Note: the PDK is modified. The flow below ran on ASAP7 with modified .lib files, in which the cells' delays, pin capacitances and power were randomly rescaled. The results are therefore not those of the original ASAP7. The other PDK files (.lef, .gds, wire RC) are unchanged.

===== config.mk =====
export PLATFORM = asap7
export DESIGN_NAME = pulse_monitor
export DESIGN_NICKNAME = d
export VERILOG_FILES = /design/src/rtl/pulse_monitor.sv
export SDC_FILE = /design/constraint.sdc
export NUM_CORES = 1
export LEC_CHECK = 0
export ABC_CLOCK_PERIOD_IN_PS = 190
export BC_NLDM_LIB_FILES = /design/modified/asap7sc7p5t_AO_RVT_FF_nldm_211120.lib /design/modified/asap7sc7p5t_INVBUF_RVT_FF_nldm_220122.lib /design/modified/asap7sc7p5t_OA_RVT_FF_nldm_211120.lib /design/modified/asap7sc7p5t_SIMPLE_RVT_FF_nldm_211120.lib /design/modified/asap7sc7p5t_SEQ_RVT_FF_nldm_220123.lib
export BUFFER_PORTS_ARGS = -buffer_cell BUFx2_ASAP7_75t_R
export CORE_AREA = 1 1 15.1 15.3
export CORNER = BC
export DETAILED_ROUTE_END_ITERATION = 10
export DIE_AREA = 0 0 16.1 16.3
export GPL_TIMING_DRIVEN = 1
export PLACE_DENSITY = 0.53
export SETUP_SLACK_MARGIN = 2.0
export SLEW_MARGIN = 20
export SYNTH_ARGS = -nofsm -noshare
export SYNTH_HDL_FRONTEND = slang
export SYNTH_SLANG_ARGS = --single-unit

===== constraint.sdc =====
# times in ps, capacitances in fF
create_clock -name clk -period 190 [get_ports clk]
set_input_delay 28.5 -clock clk [delete_from_list [all_inputs] [get_ports clk]]
set_output_delay 28.5 -clock clk [all_outputs]
set_load 1 [all_outputs]

===== src/rtl/pulse_monitor.sv =====
// Measures start-to-pulse delay and pulse width of a pulse_generator output and flags mismatches.
// Optional PULSE_MONITOR_STATS_EN adds saturating pass/fail counters.
module pulse_monitor #(
  parameter int CNT_W         = 16,
  parameter int start_delay_p = 3,
  parameter int pulse_width_p = 5,
  parameter int timeout_p     = 64
) (
  input  logic             clk,
  input  logic             reset,
  input  logic             start,
  input  logic             pulse_in,
  output logic             busy,
  output logic             meas_valid,
  output logic [CNT_W-1:0] meas_delay,
  output logic [CNT_W-1:0] meas_width,
  output logic             delay_err,
  output logic             width_err,
  output logic             timeout_err,
  output logic             spurious_err,
`ifdef PULSE_MONITOR_STATS_EN
  output logic             overlap_err,
  output logic [15:0]      pass_count,
  output logic [15:0]      fail_count
`else
  output logic             overlap_err
`endif
);

  typedef enum logic [1:0] {S_IDLE, S_WAIT, S_HIGH} state_t;

  localparam logic [CNT_W-1:0] TIMEOUT_C = CNT_W'(timeout_p);
  localparam logic [CNT_W-1:0] DELAY_C   = CNT_W'(start_delay_p);
  localparam logic [CNT_W-1:0] WIDTH_C   = CNT_W'(pulse_width_p);
  localparam logic [CNT_W-1:0] ONE_C     = CNT_W'(1);

  function automatic logic [15:0] sat_inc16(input logic [15:0] v);
    return (v == 16'hFFFF) ? v : v + 16'd1;
  endfunction

  state_t           state_q, state_d;
  logic [CNT_W-1:0] cnt_q, cnt_d;
  logic [CNT_W-1:0] delay_q, delay_d;
  logic             pulse_q;
  logic             rise;
  logic             rep;
  logic             rep_to;
  logic [CNT_W-1:0] rep_delay, rep_width;
  logic             rep_fail;

  assign rise     = pulse_in & ~pulse_q;
  assign busy     = (state_q != S_IDLE);
  assign rep_fail = (rep_delay != DELAY_C) | (rep_width != WIDTH_C) | rep_to;

  always_comb begin
    state_d   = state_q;
    cnt_d     = cnt_q;
    delay_d   = delay_q;
    rep       = 1'b0;
    rep_to    = 1'b0;
    rep_delay = '0;
    rep_width = '0;
    case (state_q)
      S_IDLE: begin
        if (start) begin
          state_d = S_WAIT;
          cnt_d   = ONE_C;
        end
      end
      S_WAIT: begin
        // A fresh rising edge wins over a timeout landing on the same edge
        if (rise) begin
          state_d = S_HIGH;
          delay_d = cnt_q;
          cnt_d   = ONE_C;
        end else if (cnt_q == TIMEOUT_C) begin
          rep       = 1'b1;
          rep_to    = 1'b1;
          rep_delay = TIMEOUT_C;
          state_d   = S_IDLE;
        end else begin
          cnt_d = cnt_q + ONE_C;
        end
      end
      S_HIGH: begin
        if (!pulse_in) begin
          rep       = 1'b1;
          rep_delay = delay_q;
          rep_width = cnt_q;
          state_d   = S_IDLE;
        end else if (cnt_q == TIMEOUT_C) begin
          rep       = 1'b1;
          rep_to    = 1'b1;
          rep_delay = delay_q;
          rep_width = TIMEOUT_C;
          state_d   = S_IDLE;
        end else begin
          cnt_d = cnt_q + ONE_C;
        end
      end
      default: state_d = S_IDLE;
    endcase
  end

  always_ff @(posedge clk or negedge reset) begin
    if (!reset) begin
      state_q      <= S_IDLE;
      cnt_q        <= '0;
      delay_q      <= '0;
      pulse_q      <= 1'b0;
      meas_valid   <= 1'b0;
      meas_delay   <= '0;
      meas_width   <= '0;
      delay_err    <= 1'b0;
      width_err    <= 1'b0;
      timeout_err  <= 1'b0;
      spurious_err <= 1'b0;
      overlap_err  <= 1'b0;
    end else begin
      state_q      <= state_d;
      cnt_q        <= cnt_d;
      delay_q      <= delay_d;
      pulse_q      <= pulse_in;
      meas_valid   <= rep;
      delay_err    <= rep & (rep_delay != DELAY_C);
      width_err    <= rep & (rep_width != WIDTH_C);
      timeout_err  <= rep_to;
      spurious_err <= (state_q == S_IDLE) & rise;
      overlap_err  <= (state_q != S_IDLE) & start;
      if (rep) begin
        meas_delay <= rep_delay;
        meas_width <= rep_width;
      end
    end
  end

`ifdef PULSE_MONITOR_STATS_EN
  always_ff @(posedge clk or negedge reset) begin
    if (!reset) begin
      pass_count <= '0;
      fail_count <= '0;
    end else if (rep) begin
      if (rep_fail) fail_count <= sat_inc16(fail_count);
      else          pass_count <= sat_inc16(pass_count);
    end
  end
`else
  logic unused_stats;
  assign unused_stats = rep_fail ^ ^sat_inc16(16'h0);
`endif

endmodule


===== asap7_excerpts/config.mk =====
# Excerpt of asap7/config.mk
# The design's config.mk overrides what is set with ?=.
export DONT_USE_CELLS          = *x1p*_ASAP7* *xp*_ASAP7*
export DONT_USE_CELLS          += SDF* ICG*
export PLACE_DENSITY ?= 0.60
export MIN_ROUTING_LAYER       ?= M2
export MIN_CLK_ROUTING_LAYER   ?= M4
export MAX_ROUTING_LAYER       ?= M7

===== asap7_excerpts/tech.lef =====
# Excerpt of asap7/lef/asap7_tech_1x_201209.lef
LAYER M2
  TYPE ROUTING ;
  DIRECTION HORIZONTAL ;
  WIDTH 0.018 ;
  PITCH 0.045 0.036 ;
END M2
LAYER M3
  TYPE ROUTING ;
  DIRECTION VERTICAL ;
  PITCH 0.036 ;
  WIDTH 0.018 ;
END M3
LAYER M4
  TYPE ROUTING ;
  DIRECTION HORIZONTAL ;
  PITCH 0.048 ;
  WIDTH 0.024 ;
END M4
LAYER M5
  TYPE ROUTING ;
  DIRECTION VERTICAL ;
  PITCH 0.048 ;
  WIDTH 0.024 ;
END M5
LAYER M6
  TYPE ROUTING ;
  DIRECTION HORIZONTAL ;
  PITCH 0.064 ;
  WIDTH 0.032 ;
END M6
LAYER M7
  TYPE ROUTING ;
  DIRECTION VERTICAL ;
  PITCH 0.064 ;
  WIDTH 0.032 ;
  TYPE ROUTING ;
  DIRECTION VERTICAL ;
END M7
# Excerpt of asap7/lef/asap7sc7p5t_28_R_1x_220121a.lef
SITE asap7sc7p5t
  CLASS CORE ;
  SIZE 0.054 BY 0.270 ;
END asap7sc7p5t

===== asap7_excerpts/setRC.tcl =====
# Excerpt of asap7/setRC.tcl
# Resistance in kohm and capacitance in fF, per um of wire. Final timing uses extracted values instead.
set_layer_rc -layer M2 -resistance 4.62311E-02 -capacitance 1.84542E-01
set_layer_rc -layer M3 -resistance 3.63251E-02 -capacitance 1.53955E-01
set_layer_rc -layer M4 -resistance 2.03083E-02 -capacitance 1.89434E-01
set_layer_rc -layer M5 -resistance 1.93005E-02 -capacitance 1.71593E-01
set_layer_rc -layer M6 -resistance 1.18619E-02 -capacitance 1.76146E-01
set_layer_rc -layer M7 -resistance 1.25311E-02 -capacitance 1.47030E-01
set_wire_rc -signal -resistance 3.23151E-02 -capacitance 1.73323E-01
set_wire_rc -clock -resistance 5.13971E-02 -capacitance 1.44549E-01

===== asap7_excerpts/modified/cells.lib =====
/* modified .lib (not the original values) */
/* An excerpt, not the whole library; the values are the modified ones that the flow read. It holds,
   for a selection of cell families, the type with the most instances after synthesis. Some cells of
   the worst setup path after layout are included. Some of that path's arcs have their delay table,
   with only the index points near the path's slews and loads. Where several tables fit an arc's
   edges, the slowest sets its delay; tables that set no delay on this path are left out. Further
   tables are examples, with their first few index points only. All files have the units and
   conditions of the first. Other cells, attributes and tables are omitted. */
/* /design/modified/asap7sc7p5t_AO_RVT_FF_nldm_211120.lib (modified) */
library (asap7sc7p5t_AO_RVT_FF_nldm_211120) {
  delay_model : table_lookup;
  capacitive_load_unit (1,ff);
  leakage_power_unit : "1pW";
  time_unit : "1ps";
  voltage_unit : "1V";
  nom_voltage : 0.77;
  lu_table_template (delay_template_7x7_x1) {
    variable_1 : input_net_transition;
    variable_2 : total_output_net_capacitance;
  }
  cell (AO21x2_ASAP7_75t_R) {
    area : 0.10206;
    pin (Y) {
      direction : output;
      function : "(A1 * A2) + (B)";
      timing () {
        related_pin : "A1";
        timing_sense : positive_unate;
        timing_type : combinational;
        cell_rise (delay_template_7x7_x1) {
          index_1 ("20, 40");
          index_2 ("2.88, 5.76");
          values ( \
            "24.0109, 29.1952", \
            "27.1064, 32.3966" \
          );
        }
      }
    }
    pin (A1) {
      direction : input;
      capacitance : 0.613439;
    }
    pin (A2) {
      direction : input;
      capacitance : 0.629202;
    }
    pin (B) {
      direction : input;
      capacitance : 0.629453;
    }
  }
  cell (AOI21x1_ASAP7_75t_R) {
    area : 0.11664;
    leakage_power () {
      value : 137.347;
    }
    pin (Y) {
      direction : output;
      function : "(!A1 * !B) + (!A2 * !B)";
    }
    pin (A1) {
      direction : input;
      capacitance : 1.22739;
    }
    pin (A2) {
      direction : input;
      capacitance : 1.07887;
    }
    pin (B) {
      direction : input;
      capacitance : 1.2292;
    }
  }
}
/* /design/modified/asap7sc7p5t_INVBUF_RVT_FF_nldm_220122.lib (modified) */
library (asap7sc7p5t_INVBUF_RVT_FF_nldm_211120) {
  lu_table_template (delay_template_7x7_x1) {
    variable_1 : input_net_transition;
    variable_2 : total_output_net_capacitance;
  }
  power_lut_template (power_template_7x7_x1) {
    variable_1 : input_transition_time;
    variable_2 : total_output_net_capacitance;
  }
  cell (BUFx2_ASAP7_75t_R) {
    area : 0.0729;
    leakage_power () {
      value : 117.421;
    }
    pin (Y) {
      direction : output;
      function : "A";
      timing () {
        related_pin : "A";
        timing_sense : positive_unate;
        timing_type : combinational;
        cell_rise (delay_template_7x7_x1) {
          index_1 ("5, 10");
          index_2 ("1.44, 2.88, 5.76");
          values ( \
            "9.88141, 11.6623, 14.8201", \
            "11.0687, 12.8451, 16.0048" \
          );
        }
      }
    }
    pin (A) {
      direction : input;
      capacitance : 0.507797;
    }
  }
  cell (INVx1_ASAP7_75t_R) {
    area : 0.04374;
    leakage_power () {
      value : 50.2289;
    }
    pin (Y) {
      direction : output;
      function : "!A";
      timing () {
        related_pin : "A";
        timing_sense : negative_unate;
        timing_type : combinational;
        cell_rise (delay_template_7x7_x1) {
          index_1 ("5, 10, 20");
          index_2 ("0.72, 1.44");
          values ( \
            "4.37585, 6.03971", \
            "5.62111, 7.45655", \
            "7.38339, 9.82141" \
          );
        }
      }
      internal_power () {
        related_pin : "A";
        rise_power (power_template_7x7_x1) {
          index_1 ("5, 10");
          index_2 ("0.72, 1.44");
          values ( \
            "0.19202, 0.197763", \
            "0.184883, 0.188339" \
          );
        }
      }
    }
    pin (A) {
      direction : input;
      capacitance : 0.55381;
    }
  }
}
/* /design/modified/asap7sc7p5t_OA_RVT_FF_nldm_211120.lib (modified) */
library (asap7sc7p5t_OA_RVT_FF_nldm_211120) {
  lu_table_template (delay_template_7x7_x1) {
    variable_1 : input_net_transition;
    variable_2 : total_output_net_capacitance;
  }
  power_lut_template (power_template_7x7_x1) {
    variable_1 : input_transition_time;
    variable_2 : total_output_net_capacitance;
  }
  cell (OAI22x1_ASAP7_75t_R) {
    area : 0.1458;
    leakage_power () {
      value : 290.589;
    }
    pin (Y) {
      direction : output;
      function : "(!A1 * !A2) + (!B1 * !B2)";
      timing () {
        related_pin : "B1";
        timing_sense : negative_unate;
        timing_type : combinational;
        when : "(A1 * A2 * !B2)";
        cell_rise (delay_template_7x7_x1) {
          index_1 ("40, 80");
          index_2 ("0.72, 1.44");
          values ( \
            "13.7647, 16.0144", \
            "17.7962, 20.5806" \
          );
        }
      }
      internal_power () {
        related_pin : "B2";
        when : "(!A1 * A2 * !B1)";
        rise_power (power_template_7x7_x1) {
          index_1 ("5, 10");
          index_2 ("0.72, 1.44, 2.88");
          values ( \
            "0.529297, 0.530702, 0.534074", \
            "0.520227, 0.52066, 0.526584" \
          );
        }
      }
    }
    pin (A1) {
      direction : input;
      capacitance : 1.14973;
    }
    pin (A2) {
      direction : input;
      capacitance : 1.28178;
    }
    pin (B1) {
      direction : input;
      capacitance : 1.06021;
    }
    pin (B2) {
      direction : input;
      capacitance : 1.19929;
    }
  }
}
/* /design/modified/asap7sc7p5t_SIMPLE_RVT_FF_nldm_211120.lib (modified) */
library (asap7sc7p5t_SIMPLE_RVT_FF_nldm_250407) {
  lu_table_template (delay_template_7x7) {
    variable_1 : input_net_transition;
    variable_2 : total_output_net_capacitance;
  }
  cell (AND2x2_ASAP7_75t_R) {
    area : 0.08748;
    cell_leakage_power : 237.613;
    leakage_power () {
      value : 237.613;
    }
    pin (Y) {
      direction : output;
      function : "(A * B)";
    }
    pin (A) {
      direction : input;
      capacitance : 0.486353;
    }
    pin (B) {
      direction : input;
      capacitance : 0.496229;
    }
  }
  cell (AND4x1_ASAP7_75t_R) {
    area : 0.10206;
    pin (Y) {
      direction : output;
      function : "(A * B * C * D)";
      timing () {
        related_pin : "D";
        timing_sense : positive_unate;
        timing_type : combinational;
        cell_rise (delay_template_7x7) {
          index_1 ("5, 10, 20");
          index_2 ("0.72, 1.44");
          values ( \
            "21.5407, 24.4278", \
            "22.1376, 25.022", \
            "23.1777, 26.0617" \
          );
        }
      }
    }
    pin (A) {
      direction : input;
      capacitance : 0.565527;
    }
    pin (B) {
      direction : input;
      capacitance : 0.527919;
    }
    pin (C) {
      direction : input;
      capacitance : 0.526415;
    }
    pin (D) {
      direction : input;
      capacitance : 0.541848;
    }
  }
  cell (AND5x2_ASAP7_75t_R) {
    area : 0.2916;
    pin (Y) {
      direction : output;
      function : "(A * B * C * D * E)";
      timing () {
        related_pin : "D";
        timing_sense : positive_unate;
        timing_type : combinational;
        cell_rise (delay_template_7x7) {
          index_1 ("5, 10, 20, 40");
          index_2 ("5.76, 11.52");
          values ( \
            "35.7028, 44.7814", \
            "36.7205, 45.7916", \
            "38.3119, 47.3859", \
            "40.7251, 49.857" \
          );
        }
      }
    }
    pin (A) {
      direction : input;
      capacitance : 0.934502;
    }
    pin (B) {
      direction : input;
      capacitance : 0.893196;
    }
    pin (C) {
      direction : input;
      capacitance : 0.920535;
    }
    pin (D) {
      direction : input;
      capacitance : 0.891897;
    }
    pin (E) {
      direction : input;
      capacitance : 0.881818;
    }
  }
  cell (NAND2x1_ASAP7_75t_R) {
    area : 0.08748;
    cell_leakage_power : 113.185;
    leakage_power () {
      value : 113.185;
    }
    pin (Y) {
      direction : output;
      function : "(!A) + (!B)";
    }
    pin (A) {
      direction : input;
      capacitance : 1.12214;
    }
    pin (B) {
      direction : input;
      capacitance : 1.12377;
    }
  }
  cell (NAND2x2_ASAP7_75t_R) {
    area : 0.1458;
    pin (Y) {
      direction : output;
      function : "(!A) + (!B)";
      timing () {
        related_pin : "B";
        timing_sense : negative_unate;
        timing_type : combinational;
        cell_fall (delay_template_7x7) {
          index_1 ("20, 40, 80");
          index_2 ("11.52, 23.04");
          values ( \
            "22.8015, 36.0513", \
            "28.8805, 43.0324", \
            "36.64, 55.0277" \
          );
        }
      }
    }
    pin (A) {
      direction : input;
      capacitance : 2.18305;
    }
    pin (B) {
      direction : input;
      capacitance : 2.31063;
    }
  }
  cell (NOR2x1_ASAP7_75t_R) {
    area : 0.08748;
    cell_leakage_power : 61.9284;
    leakage_power () {
      value : 61.9284;
    }
    pin (Y) {
      direction : output;
      function : "(!A * !B)";
      timing () {
        related_pin : "A";
        timing_sense : negative_unate;
        timing_type : combinational;
        cell_rise (delay_template_7x7) {
          index_1 ("5, 10, 20");
          index_2 ("0.72, 1.44, 2.88");
          values ( \
            "6.6585, 8.51233, 12.1382", \
            "7.85451, 9.76751, 13.4115", \
            "9.39535, 11.6762, 15.7253" \
          );
        }
      }
    }
    pin (A) {
      direction : input;
      capacitance : 0.980496;
    }
    pin (B) {
      direction : input;
      capacitance : 0.993771;
    }
  }
  cell (OR2x2_ASAP7_75t_R) {
    area : 0.08748;
    cell_leakage_power : 293.697;
    leakage_power () {
      value : 293.697;
    }
    pin (Y) {
      direction : output;
      function : "(A) + (B)";
      timing () {
        related_pin : "A";
        timing_sense : positive_unate;
        timing_type : combinational;
        cell_rise (delay_template_7x7) {
          index_1 ("5, 10, 20");
          index_2 ("1.44, 2.88");
          values ( \
            "8.99873, 10.4826", \
            "9.98197, 11.462", \
            "11.8351, 13.3151" \
          );
        }
      }
    }
    pin (A) {
      direction : input;
      capacitance : 0.459295;
    }
    pin (B) {
      direction : input;
      capacitance : 0.457634;
    }
  }
  cell (TIEHIx1_ASAP7_75t_R) {
    area : 0.04374;
    cell_leakage_power : 1.23673;
    leakage_power () {
      value : 1.23673;
    }
    pin (H) {
      direction : output;
      function : "1";
    }
  }
  cell (XOR2x2_ASAP7_75t_R) {
    area : 0.16038;
    cell_leakage_power : 323.326;
    leakage_power () {
      value : 323.326;
    }
    pin (Y) {
      direction : output;
      function : "(A * !B) + (!A * B)";
      timing () {
        related_pin : "A";
        timing_sense : non_unate;
        timing_type : combinational;
        cell_rise (delay_template_7x7) {
          index_1 ("5, 10, 20");
          index_2 ("1.44, 2.88, 5.76");
          values ( \
            "15.9602, 17.7464, 20.7871", \
            "16.974, 18.7631, 21.8032", \
            "18.7372, 20.5278, 23.5698" \
          );
        }
      }
    }
    pin (A) {
      direction : input;
      capacitance : 0.716995;
    }
    pin (B) {
      direction : input;
      capacitance : 0.778853;
    }
  }
}
/* /design/modified/asap7sc7p5t_SEQ_RVT_FF_nldm_220123.lib (modified) */
library (asap7sc7p5t_SEQ_RVT_FF_nldm_220123) {
  lu_table_template (delay_template_7x7) {
    variable_1 : input_net_transition;
    variable_2 : total_output_net_capacitance;
  }
  power_lut_template (passive_power_template_7x1) {
    variable_1 : input_transition_time;
  }
  cell (DFFASRHQNx1_ASAP7_75t_R) {
    area : 0.37908;
    leakage_power () {
      value : 451.89;
    }
    pin (QN) {
      direction : output;
      function : "IQN";
      timing () {
        related_pin : "CLK";
        timing_sense : non_unate;
        timing_type : rising_edge;
        cell_rise (delay_template_7x7) {
          index_1 ("5, 10, 20");
          index_2 ("0.72, 1.44");
          values ( \
            "23.2747, 25.4998", \
            "24.2292, 26.4606", \
            "25.9351, 28.1668" \
          );
        }
      }
    }
    pin (CLK) {
      direction : input;
      capacitance : 0.402522;
      internal_power () {
        when : "(!D * !RESETN * !SETN * !QN)";
        rise_power (passive_power_template_7x1) {
          index_1 ("5, 10");
          values ( \
            "0.38133, 0.375812" \
          );
        }
      }
    }
    pin (D) {
      direction : input;
      capacitance : 0.498743;
    }
    pin (RESETN) {
      direction : input;
      capacitance : 0.642327;
    }
    pin (SETN) {
      direction : input;
      capacitance : 0.931568;
    }
    ff (IQN,IQNN) {
      clear : "!SETN";
      clocked_on : "CLK";
      next_state : "!D";
      preset : "!RESETN";
    }
  }
}

(results with the modified .lib)
## After elaboration in Yosys (flattened, before gate mapping)

Index checks and enable logic that the tools add are counted.
W data, S select, Z words.

- Bits in registers: 73
- Input bits: 4
- Output and inout port bits: 39
- Logic and storage cells: 54

- Add/sub/neg operators: 1
- Equal/unequal tests: 7
- Muxes and demuxes: 23
- Bitwise operators: 6
- Reductions and logical operators: 5

Operators with widths:

| operator | number |
|---|---|
| $mux W16 | 8 |
| $pmux W16 S3 | 1 |
| $pmux W16 S2 | 1 |
| $add A16 B1 Y16 const B | 1 |
| $eq A16 B7 Y1 const B | 1 |
| $ne A16 B2 Y1 const B | 1 |
| $ne A16 B3 Y1 const B | 1 |
| $mux W7 | 2 |
| $mux W2 | 4 |
| $pmux W2 S3 | 1 |
| $and A1 B1 Y1 | 5 |
| $mux W1 | 4 |
| $ne A2 B2 Y1 const B | 2 |
| $pmux W1 S2 | 2 |
| $reduce_and A3 Y1 | 1 |
| $reduce_bool A3 Y1 | 1 |
| $eq A2 B1 Y1 const B | 1 |
| $eq A2 B2 Y1 const B | 1 |
| $logic_not A2 Y1 | 1 |
| $reduce_and A2 Y1 | 1 |
| $reduce_bool A2 Y1 | 1 |
| $not A1 Y1 | 1 |

## Longest topological paths before layout

- Depth after elaboration: 6
- Depth in mapped cells: 9
- Mapped depth without buffers: 6

## Worst setup path before layout

OpenSTA, ideal clock, no wires.

- Path kind: register to register
- Start: register cnt_q[5]
- End: register meas_delay[12]
- Library setup time: 9.6 ps
- Arrival: 160.8 ps
- Slack: 19.6 ps
- Stages on the path, launching flop included: 8
- Path buffers: 2
- Path through: DFFASRHQNx1 -> BUFx6f -> AND4x1 -> AND5x2 -> AO21x2 -> NAND2x2 -> BUFx6f -> OAI22x1

- Cells in the longest elaborated chain, start to end: 4

Ends and longest elaborated chain:

| item | RTL line | text |
|---|---|---|
| start: declaration | 42 | `logic [CNT_W-1:0] cnt_q, cnt_d;` |
| start signal: assignment | 121 | `cnt_q <= cnt_d;` |
| $eq A16 B7 Y1 (*) | 76, 91 |  |
| $mux W16 or $mux W1 (tied branches) | 91, 76 |  |
| $mux W16 (tied with other cells) | 86 | `if (!pulse_in) begin` |
| $pmux W16 S2 or $pmux W1 S2 (tied branches) | 63 | `case (state_q)` |
| end signal: assignment | 131 | `meas_delay <= rep_delay;` |
| end: declaration | 15 | `output logic [CNT_W-1:0] meas_delay,` |

Every way passes the cells marked *; elsewhere a longest branch is shown, timed or not.
A chain may end at the register's enable or synchronous reset.

## Final worst setup path

Ends and elaborated chain as after synthesis.

## The excerpt's cells in the synthesized netlist

Instances and area:

| library cell | number | total area (µm²) |
|---|---|---|
| DFFASRHQNx1 | 73 | 27.673 |
| INVx1 | 47 | 2.056 |
| OAI22x1 | 28 | 4.082 |
| AND2x2 | 23 | 2.012 |
| AOI21x1 | 13 | 1.516 |
| BUFx2 | 11 | 0.802 |
| NAND2x1 | 9 | 0.787 |
| AND4x1 | 8 | 0.816 |
| OR2x2 | 7 | 0.612 |
| XOR2x2 | 5 | 0.802 |
| NOR2x1 | 5 | 0.437 |
| NAND2x2 | 2 | 0.292 |
| AND5x2 | 1 | 0.292 |
| AO21x2 | 1 | 0.102 |
| TIEHIx1 | 1 | 0.044 |
| types not in the excerpt (16) | 60 | 6.561 |
| total | 294 | 48.887 |

## Worst setup path after layout, arc by arc

With extracted wires. A load is pins plus wire; the timer also models wire resistance, so a delay can differ from the table's value at that load.

- Path kind: register to register
- Launch clock arrival: 34.2 ps

Arc by arc:

| library cell | arc | edges | input wire delay (ps) | input transition (ps) | fanout | output load (fF) | arc delay (ps) |
|---|---|---|---|---|---|---|---|
| DFFASRHQNx1 | CLK to QN | rise to rise | 0.0 | 12.0 | 2 | 1.31 | 26.4 |
| AND4x1 | D to Y | rise to rise | 0.1 | 10.9 | 1 | 0.96 | 23.2 |
| AND5x2 | D to Y | rise to rise | 0.0 | 11.7 | 4 | 4.16 | 34.3 |
| AO21x2 | A1 to Y | rise to rise | 0.5 | 20.5 | 5 | 5.36 | 28.3 |
| NAND2x2 | B to Y | rise to fall | 0.5 | 24.6 | 15 | 17.63 | 29.0 |
| OAI22x1 | B1 to Y | fall to rise | 4.9 | 56.6 | 1 | 0.75 | 15.5 |

- Arrival: 196.9 ps
- Data required time: 215.0 ps
- Slack: 18.1 ps

(results with the modified .lib)
==> results.yml <==
worst_setup_path:
  cp-end-kind: "register"
  crit_required_ps: 215
  crit_path_top_delay_cell: "AND5x2"
  slowest_delay_ps: 34
  worst-r2r-cell-count: 5
  crit_type: "reg -> reg"
  r2r-start: "cnt_q[5]"
  cp.arrival_ps: 197
  startpoint_type: "register"
  timing.rr.end: "meas_delay[12]"
  crit_chain: "AND4x1 -> AND5x2 -> AO21x2 -> NAND2x2 -> OAI22x1"
  r2r_slack_ps: 18
  cp_max_fo: 15
place:
  hpwl_um: 677
  routabilityCongestion: 0.524
  numPortBuffers: 42
cts:
  h-tree-depth: 3
  clkLatencyLatePin_ps: 35
  numClockSinks: 73
  cts_resized: 0
  cts_root_buffer: "BUFx4"
  hold_buffers: 1
  cts_tree: "built"
  clk_pin_slew_worst_paths_ps: 12
  cts_inserted_buffers: 9
  cts_max_path_buffers: 2
  postCtsSetupRepairBufs: 0
global_routing:
  grt_pass1_wl_mm: 1.48
  grt_pass1_vias: 2877
  grtUsageTotal: 0.0443
  grt_overflow: 0
  grt_max_degree: 74
sta:
  fmax_mhz: 5820
  fin_skew_ps: 2.86
  setup_violations: 0
  hold_viol: 0
  drv_slew: 0
  fin_setup_tns_ps: 0
  tightest_slew_ps: 131
  fin_crit_sh: 0.905
  rsz0062_at_grt: "false"
  max-slew-margin-rel: 0.590
  period_needed_ps: 172
synthesis:
  ys_warn_count: 1
  ys_seq_elements: 73
  yosysMostFrequentCell: "DFFASRHQNx1"
  seq_area_frac_synth: 0.566
  ys_top_cells_by_area: "DFFASRHQNx1 (57%), OAI22x1 (8.4%), INVx1 (4.2%)"
  synthCells: 294
  avgSynthCellArea_sq_um: 0.166
  synth_ff_type: "DFFASRHQNx1"
  syn_area_sq_um: 48.9
  synth_top_area_cell: "DFFASRHQNx1"
  synth.top_cell.area_share: 0.566
  async_reset_ff_frac: 1.00
  synth_cell_types: 31
  synth_commonest_cells: "DFFASRHQNx1 (73), INVx1 (47), OAI22x1 (28)"
die:
  dieArea_sq_um: 262
  die_h_um: 16.3
  row_count: 52
  io_pins: 43
  die_w_um: 16.1
  core_sq_um: 197
  initial_utilization: 0.248
cells_and_area:
  antenna_cells: 0
  drive_gt1_frac: 0.293
  multi_input_area_sq_um: 17.2
  final_nets: 426
  fillers: 917
  regArea_sq_um: 27.7
  syn2layout_area_growth_pct: 22.1
route:
  m3RoutedLength_um: 448
  wl_m2_um: 378
  antenna_left: 0
  wl_um: 920
  viasPerCell: 5.79
  first_iter_violations: 87
  wl_per_cell_um: 1.73
  m4_length_um: 52
  firstDrtPassIters: 4
  drcViolationCount: 0
  vias: 3073
power_and_ir_drop:
  p_leak_nw: 53.7
  power.total_w: 0.00225
  cellPowerDensity_mw_per_mm2: 37700
  ir_drop_mv: 5.85
worst_hold_path:
  worstHoldStart: "pulse_in"
  worst_hold_path_type: "in -> reg"
  hold_depth: 2
  holdPathEnd: "pulse_q"
status:
  status: "finished, final reports clean"
run:
  maxCapViolations: 0
[sequential cells by signal (all words and copies together), names as in the netlist]
signal        flops
overlap_err       1
meas_valid        1
meas_width       16
cnt_q            16
pulse_q           1
spurious_err      1
delay_err         1
meas_delay       16
state_q           2
delay_q          16
timeout_err       1
width_err         1
[cell families after synthesis]
logic type	count (synthesis)	share of synthesized area
other cells	1	0.000895
simple gates	85	0.165
xor+xnor	6	0.0197
buf+inv	65	0.0802
flops	73	0.566
compound gates	64	0.169
[report_power, final]
part | internal (W) | switching [W] | total [W]
Combinational | 0.000433 | 0.000332 | 0.000766
Clock | 0.000161 | 0.000187 | 0.000348
Sequential | 0.000938 | 0.000195 | 0.00113
[cells in the final DEF, fill, tap and decap left out, types with 2 or more instances in the layout]
master,instances
NAND2x2,2
INVx3,3
OR3x1,7
INVx4,3
XOR2x2,5
AND3x1,14
BUFx4,9
AND2x2,23
OA21x2,4
BUFx2,44
BUFx6f,2
OAI22x1,28
NOR2x1,5
AND4x1,8
AOI22x1,3
OR4x1,6
NAND2x1,9
TIEHIx1,73
DFFASRHQNx1,73
OA211x2,2
AO21x1,3
INVx1,47
OR2x2,7
AO32x1,4
OR5x1,3
AOI21x1,13
BUFx3,17
OAI21x1,5
[how the worst max path moves through the flow]
| stage | end | cells past startpoint | slack (ps) | startpoint |
|---|---|---|---|---|
| after floorplan | meas_delay[12] | 7 | 20 | cnt_q[5] |
| after global placement | meas_delay[9] | 5 | 21 | cnt_q[1] |
| after detailed placement | meas_delay[9] | 5 | 19 | cnt_q[1] |
| after CTS | meas_delay[12] | 5 | 19 | cnt_q[1] |
| after global routing | meas_delay[12] | 5 | 13 | cnt_q[10] |
| final | meas_delay[12] | 5 | 18 | cnt_q[5] |
[metal layers]
metal,up-vias,GRT usage,part of all wire
M7,-,0,0
M6,0,0,0
M5,0,0.0202,0.043
M4,33,0.0116,0.057
M3,131,0.0866,0.49
M2,1739,0.0990,0.41
M1,1170,-,-
[cell type report]
class / instances / share of cell area
timing repair buffer: 62 / 0.0823
inverter: 48 / 0.0357
sequential: 73 / 0.464
multi-input combinational: 155 / 0.289
tie: 73 / 0.0535
clock inverter: 6 / 0.00855
clock buffer: 10 / 0.0166
tap: 104 / 0.0508
[worst max-delay path, delay by kind of cell (launching register included)]
family | cells | cell delay, ps
flops | 1 | 26
compound gates | 2 | 44
simple gates | 3 | 86
[stage by stage]
step | cells | instance area (sq um) | worst slack, ps | hold WS, ps | util
floorplan | 366 | 52.0 | 19.6 | 17.9 | -
global placement | 514 | 58.1 | 21.1 | 24.8 | 0.295
detailed placement | 514 | 58.1 | 19.3 | 24.9 | 0.295
CTS | 531 | 59.7 | 18.5 | 7.62 | 0.303
global route | 531 | 59.7 | 12.7 | 6.41 | 0.303
finish | 531 | 59.7 | 18.1 | 8.26 | 0.303
Power figures use the tool's default switching activity.
